### config.mk
export PLATFORM = ihp-sg13g2
export DESIGN_NAME = pc_sequencer
export DESIGN_NICKNAME = d
export VERILOG_FILES = /design/src/rtl/pc_pkg.sv /design/src/rtl/pc_ras_stack.sv /design/src/rtl/pc_sequencer.sv
export SDC_FILE = /design/constraint.sdc
export NUM_CORES = 1
export LEC_CHECK = 0
export ABC_AREA = 1
export BUFFER_PORTS_ARGS = -buffer_cell sg13g2_buf_2
export CAP_MARGIN = 20
export CORE_AREA = 18 18 81 84
export DETAILED_ROUTE_END_ITERATION = 7
export DIE_AREA = 0 0 99 102
export GPL_ROUTABILITY_DRIVEN = 0
export PLACE_DENSITY = 0.73
export RECOVER_POWER = 25
export SYNTH_ARGS = -nofsm -noshare
export SYNTH_HDL_FRONTEND = slang
export SYNTH_SLANG_ARGS = --single-unit
### constraint.sdc
create_clock -name clk -period 1.4 [get_ports clk]
set_input_delay 0.21 -clock clk [delete_from_list [all_inputs] [get_ports clk]]
set_output_delay 0.21 -clock clk [all_outputs]
set_load 0.01 [all_outputs]
### src/rtl/pc_pkg.sv
// Shared fetch-stage definitions: redirect encodings and the default address width.
package pc_pkg;

    localparam int ASIZE_DEFAULT = 16;

    typedef enum logic [1:0] {
        REDIR_JUMP = 2'b00,
        REDIR_CALL = 2'b01,
        REDIR_RET  = 2'b10,
        REDIR_RSVD = 2'b11
    } redir_type_e;

endpackage

### src/rtl/pc_ras_stack.sv
// Circular return-address stack: pushes wrap over the oldest entry, count saturates at RAS_DEPTH.
module pc_ras_stack #(
    parameter int ASIZE     = 16,
    parameter int RAS_DEPTH = 4
) (
    input  logic                       clk,
    input  logic                       rst,
    input  logic                       push_i,
    input  logic                       pop_i,
    input  logic [ASIZE-1:0]           push_data_i,
    output logic [ASIZE-1:0]           top_data_o,
    output logic [$clog2(RAS_DEPTH):0] count_o,
    output logic                       overflow_o,
    output logic                       underflow_o
);

    localparam int PW = $clog2(RAS_DEPTH);
    localparam int CW = PW + 1;

    logic [ASIZE-1:0] mem_q [RAS_DEPTH];
    logic [PW-1:0]    ptr_q, ptr_d, top_ptr;
    logic [CW-1:0]    count_q, count_d;
    logic             full;

    // ptr_q is the next free slot; when full it points at the oldest entry, so a push overwrites it.
    assign top_ptr    = ptr_q - PW'(1);
    assign top_data_o = mem_q[top_ptr];
    assign count_o    = count_q;
    assign full       = (count_q == CW'(RAS_DEPTH));

    always_comb begin
        ptr_d       = ptr_q;
        count_d     = count_q;
        overflow_o  = 1'b0;
        underflow_o = 1'b0;
        if (push_i) begin
            ptr_d = ptr_q + PW'(1);
            if (full) overflow_o = 1'b1;
            else      count_d    = count_q + CW'(1);
        end else if (pop_i) begin
            if (count_q == '0) begin
                underflow_o = 1'b1;
            end else begin
                ptr_d   = top_ptr;
                count_d = count_q - CW'(1);
            end
        end
    end

    always_ff @(posedge clk or posedge rst) begin
        if (rst) begin
            ptr_q   <= '0;
            count_q <= '0;
        end else begin
            ptr_q   <= ptr_d;
            count_q <= count_d;
        end
    end

    always_ff @(posedge clk) begin
        if (push_i) mem_q[ptr_q] <= push_data_i;
    end

endmodule

### src/rtl/pc_sequencer.sv
// Fetch-stage program-counter sequencer with step, stall and redirect sources.
// Optional return-address stack enabled by defining PC_RAS_EN.
module pc_sequencer
    import pc_pkg::*;
#(
    parameter int               ASIZE      = ASIZE_DEFAULT,
    parameter logic [ASIZE-1:0] RESET_ADDR = '0,
    parameter int               STEP       = 1,
    parameter int               RAS_DEPTH  = 4
) (
    input  logic             clk,
    input  logic             rst,
    input  logic             en,
    input  logic             redir_valid,
    input  logic [1:0]       redir_type,
    input  logic [ASIZE-1:0] redir_target,
    output logic [ASIZE-1:0] currPC,
    output logic             redir_taken,
    output logic             ras_empty,
    output logic             ras_full,
    output logic             ras_err
);

    localparam logic [ASIZE-1:0] STEP_V = ASIZE'(STEP);

    if (STEP < 1 || RAS_DEPTH < 2 || (RAS_DEPTH & (RAS_DEPTH - 1)) != 0) begin : g_bad_params
        $error("pc_sequencer: STEP must be >= 1 and RAS_DEPTH a power of two >= 2");
    end

    logic [ASIZE-1:0] pc_q, pc_d, pc_seq;
    logic             taken_q;

    assign pc_seq      = pc_q + STEP_V;
    assign currPC      = pc_q;
    assign redir_taken = taken_q;

`ifdef PC_RAS_EN
    logic                       push, pop, overflow, underflow, err_q;
    logic [ASIZE-1:0]           top_data;
    logic [$clog2(RAS_DEPTH):0] count;

    pc_ras_stack #(
        .ASIZE     (ASIZE),
        .RAS_DEPTH (RAS_DEPTH)
    ) u_ras (
        .clk         (clk),
        .rst         (rst),
        .push_i      (push),
        .pop_i       (pop),
        .push_data_i (pc_seq),
        .top_data_o  (top_data),
        .count_o     (count),
        .overflow_o  (overflow),
        .underflow_o (underflow)
    );

    assign ras_empty = (count == '0);
    assign ras_full  = (count == ($clog2(RAS_DEPTH)+1)'(RAS_DEPTH));
    assign ras_err   = err_q;

    always_ff @(posedge clk or posedge rst) begin
        if (rst) err_q <= 1'b0;
        else     err_q <= err_q | overflow | underflow;
    end
`else
    assign ras_empty = 1'b1;
    assign ras_full  = 1'b0;
    assign ras_err   = 1'b0;
`endif

    // Redirect is a single-cycle request with no ready: redir_valid is sampled on every
    // edge and always honoured, even with en low (it doubles as a flush).
    always_comb begin
        pc_d = pc_q;
`ifdef PC_RAS_EN
        push = 1'b0;
        pop  = 1'b0;
`endif
        if (redir_valid) begin
            case (redir_type_e'(redir_type))
                REDIR_CALL: begin
`ifdef PC_RAS_EN
                    push = 1'b1;
`endif
                    pc_d = redir_target;
                end
                REDIR_RET: begin
`ifdef PC_RAS_EN
                    pop  = 1'b1;
                    pc_d = ras_empty ? redir_target : top_data;
`else
                    pc_d = redir_target;
`endif
                end
                default: pc_d = redir_target;
            endcase
        end else if (en) begin
            pc_d = pc_seq;
        end
    end

    always_ff @(posedge clk or posedge rst) begin
        if (rst) begin
            pc_q    <= RESET_ADDR;
            taken_q <= 1'b0;
        end else begin
            pc_q    <= pc_d;
            taken_q <= redir_valid;
        end
    end

endmodule

Yosys cells after proc, flatten, opt, wreduce, memory -nomap -nowiden. Index checks and enable logic that the tools add are counted.

$add $sub $neg: 1. $mul: 0. Div/mod/pow operators: 0. $lt $le $gt $ge: 0. Eq/ne operators: 0. Shift-type cells: 0. Muxes and demuxes: 2. Bitwise operators: 0. Reductions and logical operators: 1.

Operator list (number): 16-bit 2-to-1 mux (2); 16-bit by 1-bit adder with 16-bit output (second input constant) (1); 2-bit nonzero test (1).

Register bits: 17. Bits in latches: 0. RAM bits: 0. Bits in read-only memories: 0. Input bits: 22. Output and inout port bits: 20. Logic and storage cells: 6. Memories: 0.

Depth between registers and ports, before layout.
Depth after elaboration: 3. Gate-level depth with buffers: 10. Gate-level depth less buffers: 10.

Worst setup path before layout. Ideal clock, no wire load.

Path type: reg2reg. Start: register pc_q[1], in the netlist currPC[1]. End: register pc_q[15], in the netlist currPC[15]. Library setup time: 0.119 ns. Arrival: 1.368 ns. Data required time: 1.281 ns. Slack: -0.087 ns. Cell stages (with the launch flop): 11. Buffers on the path: 0. Period minus slack after synthesis: 1.487 ns. Cells stage by stage: dfrbpq_1 > nand2_2 > nor3_2 > nand4_1 > nor3_2 > nand4_1 > nor3_2 > nand2_2 > nand2_1 > nand3_1 > nand2_1.

Word-level cells in the longest chain between the ends: 3.

RTL lines: start: declaration (RTL line pc_sequencer.sv:30) `logic [ASIZE-1:0] pc_q, pc_d, pc_seq;`; start signal: assignment (RTL line pc_sequencer.sv:107) `pc_q <= pc_d;`; 16-bit by 1-bit adder with 16-bit output (RTL line pc_sequencer.sv:33) `assign pc_seq = pc_q + STEP_V;`; 16-bit 2-to-1 mux (RTL line pc_sequencer.sv:97) `end else if (en) begin`; 16-bit 2-to-1 mux (RTL line pc_sequencer.sv:79) `if (redir_valid) begin`.

Every way passes these cells. The select of a mux whose other input is x is not followed. A chain may end at the register's enable or synchronous reset.

Final worst setup path. Same ends and word-level chain as after synthesis.

==> reports/results.txt <==
Buffers placed on the I/O ports in this run total 36. IR analysis of the VDD net gives a maximum drop of 3.54 mV. The category of the critical setup timing path was reg -> reg.

The total congestion overflow is 0. Setup repair after global routing could not meet its margin everywhere. On the final layout, the worst clock skew is 0.00617 ns. The delay of the slowest cell on the worst path is 0.21 ns. The biggest area consumer among synthesized cells was sg13g2_dfrbpq_1. Power spread over the standard cell area amounts to 521 mW/mm^2. The run gives 5840 microns as the first-pass GRT wire length. The endpoint of the most critical register-to-register path was currPC[15]$_DFFE_PP0P_.

Max-cap violations in this run came to 0. Count of synthesis-stage warnings from yosys: 1. The clock insertion delay at the later pin of the skew report came out at 0.18 ns. Walking the worst path, the cells encountered are nand2_2, nor3_2, nand4_1, nor3_2, nand4_1, nor3_2, nand2_2, nand2_2, nand3_1, nand2_1. The most critical setup path has its startpoint at currPC[1]$_DFFE_PP0P_. Startpoint of the worst register-to-register path: currPC[1]$_DFFE_PP0P_. For this block, the initial DRC count from the detailed router was 51. Minimum clock period: 1.33 ns. The total negative slack was 0 ns. The logs give 0.00210 sq mm for the final cell area excluding filler cells and 17 for the number of placement rows.

By area the synthesized netlist is led by sg13g2_dfrbpq_1 50%, sg13g2_a22oi_1 9.8%, sg13g2_o21ai_1 7.7%. Synthesis instantiated 19 different standard cells from the library. The total global-route track usage came out at 0.0530. The final number of hold-violating endpoints came out at 0. The tools report the number of iterations in the first detailed-routing pass as 4.

Setup slack on the worst reg-to-reg path comes out at 0.07 ns. The fraction of layout cells with a size suffix above 1 came out at 0.331. Entering global routing, the biggest net connects 9 pins. The die is 102 microns tall. For the worst setup path, the data arrival time is 1.39 ns.

The H-tree was split into 2 levels. The area added between synthesis and finish was 26.8%; the DRC violation count after routing was 0. The worst setup path is captured at a flip-flop. The logs give 0 for the max-fanout violation count and 0 for the total number of tap cells.

In the final layout, flip-flops and latches occupy 838 sq um. The tools report the starting utilization of the core area as 0.413. The repair_antennas step left the layout with diodes totalling 0. The worst register-to-register path has a depth of 10.

The critical path ends at currPC[15]$_DFFE_PP0P_. The number of nets in the layout is 178. The number of failing setup endpoints in the final timing report was 0; the number of fillers in the final layout was 255. After synthesis, the mean cell area works out to 15.5 sq um. The worst setup slack before clock tree synthesis is 0.0919 ns. The via-per-instance ratio was 5.79; the number of buffer and inverter stages on the critical path was 0.

The number of max-slew violations in the final report is 0. In this run the worst hold path is classified as in -> reg. Counting along the longest clock path gives a buffer depth of 2.

Die span in x: 99 microns. Slowest library cell on the worst path: sg13g2_dfrbpq_2. At the pin with the least slew margin, the transition time is 0.341 ns. The run finished with clean final reports. The tools report the number of antenna violations at the first check in global routing as 0.

The maximum fanout along the worst path was 4; the worst slew slack as a fraction of its limit was 0.864. Depth of the critical timing path with buffers and inverters included: 10. Grouping stages by cell kind, the critical path spends the most delay in simple AND/OR/NAND/NOR gates. The run gives 899 as the via count of the first global-routing pass. The routed wirelength normalized by instance count was 23.3 microns. The routed layout has 909 vias.

The placed standard-cell area is 0.00203 sq mm. The post-route Metal2 wirelength was 1970 microns. In this run the cell area of the synthesized design comes to 0.00166 sq mm. The number of top-level pins is 42. The final worst slack was 0.0702 ns. The aggregate routed wire length was 3660 microns; the half-perimeter wire length of the detailed placement result was 2940 microns.

The library cells used most frequently in the layout, excluding fill and tap cells, are 42 x sg13g2_buf_2, 15 x sg13g2_a22oi_1, 14 x sg13g2_o21ai_1, 14 x sg13g2_dfrbpq_1, 12 x sg13g2_inv_1. The number of routed nets with antenna violations is 0. The number of cells after detailed placement was 148. The share of the clock period used by the worst path works out to 0.950. The non-filler instance count after layout is 157. The number of clock buffers added by TritonCTS is 5. The run gives 0.503 as the proportion of synthesized chip area in sequential cells. For the leakage power figure, the log shows 0.127 uW. Number of synthesized register bits: 17. The tools report the type of element launching the critical path as a flip-flop. The logs give 1.46 ns for the data required time at the worst endpoint and 0.00401 sq mm for the placeable core region.

The register clock-pin slew on the reported worst setup and hold paths is 0.06 ns, and the floorplan die area is 0.0101 sq mm. TritonCTS built the clock tree. Proportion of netlist area held by the largest area contributor: 0.503. The tools report the Metal4 wire length as 93 microns. Leaving out fill and tap cells, the most frequent cell in the layout is sg13g2_buf_2.

Derived from the worst setup path, the maximum achievable clock frequency is 752 MHz. The clock sink count came out at 17. Synthesized instance count: 107. Detailed routing placed a total of 1570 microns of wire on Metal3. In the final layout, the multi-input gates occupy 715 sq um.

The master cell of the clock root buffer was sg13g2_buf_2. The quantity of hold-fixing buffers added after cts came out at 0.
routing by layer:
layer,part of all wire,up-vias,global-route usage
Metal4,0.025,6,0
Metal5,0.0087,-,0
Metal1,-,476,-
Metal3,0.43,30,0.0806
Metal2,0.54,397,0.137
report_power, final:
group / switching (uW) / internal [uW] / total, uW
clock: 109 / 77.3 / 186
sequential: 33.4 / 709 / 742
combinational: 89.5 / 76.8 / 166
sequential cells by signal, indices dropped and copies added, names as in the netlist:
register,flops
redir_taken,1
currPC,16
worst register-to-register path: cells and delay by family, from the launching register on:
kind	cells	stage delay (ns)
flip-flops	1	0.21
AND/OR/NAND/NOR	10	0.99
stage by stage:
step / util / power (uW) / hold slack [ns]
CTS: 0.521 / 1100 / 0.196
finish: 0.524 / 1090 / 0.200
global route: 0.524 / 1150 / 0.183
floorplan: - / 836 / 0.242
detailed placement: 0.506 / 917 / 0.322
global placement: 0.506 / 910 / 0.307
synth_stat cells, drive strengths merged:
master / number
nand2b: 5
nand3: 5
xnor2: 4
a21oi: 1
nand2: 9
buf: 6
o21ai: 14
tielo: 1
a22oi: 15
nand4: 2
xor2: 2
dfrbpq: 17
nor3: 4
nor2b: 1
tiehi: 1
nor2: 10
inv: 10
repair_timing:
| action | 4_1_cts | 5_1_grt |
|---|---|---|
| resized for setup | 0 | 1 |
| setup buffers | 0 | 1 |
| endpoints found under the setup margin | 0 | 2 |
| hold endpoints to repair | 0 | 0 |
worst min path at each step:
stage / startpoint / slack, ns / depth (start not counted) / end
global route: redir_target[0] / 0.18 / 3 / currPC[0]$_DFFE_PP0P_
global placement: currPC[1]$_DFFE_PP0P_ / 0.31 / 2 / currPC[1]$_DFFE_PP0P_
floorplan: redir_valid / 0.24 / 0 / redir_taken$_DFF_PP0_
finish: redir_target[0] / 0.20 / 3 / currPC[0]$_DFFE_PP0P_
detailed placement: currPC[1]$_DFFE_PP0P_ / 0.32 / 2 / currPC[1]$_DFFE_PP0P_
CTS: redir_target[0] / 0.20 / 3 / currPC[0]$_DFFE_PP0P_
cells by family (layout without fill, tap and decap cells):
group,count (synthesis),in the layout,synth area share
xor gates and xnor gates,6,6,0.0526
and+or+nand+nor,36,36,0.196
buffers and inverters,16,65,0.0592
DFF,17,17,0.503
other,2,3,0.00877
AOI/OAI and AO/OA,30,30,0.180
area by class of cell:
cell class | instances | area share
Clock inverter | 3 | 0.00777
Timing Repair Buffer | 47 | 0.194
Inverter | 10 | 0.0268
Tie cell | 3 | 0.0104
Sequential cell | 17 | 0.399
Multi-Input combinational cell | 72 | 0.340
Clock buffer | 5 | 0.0216
No activity file was read; power rests on OpenSTA's default activity.
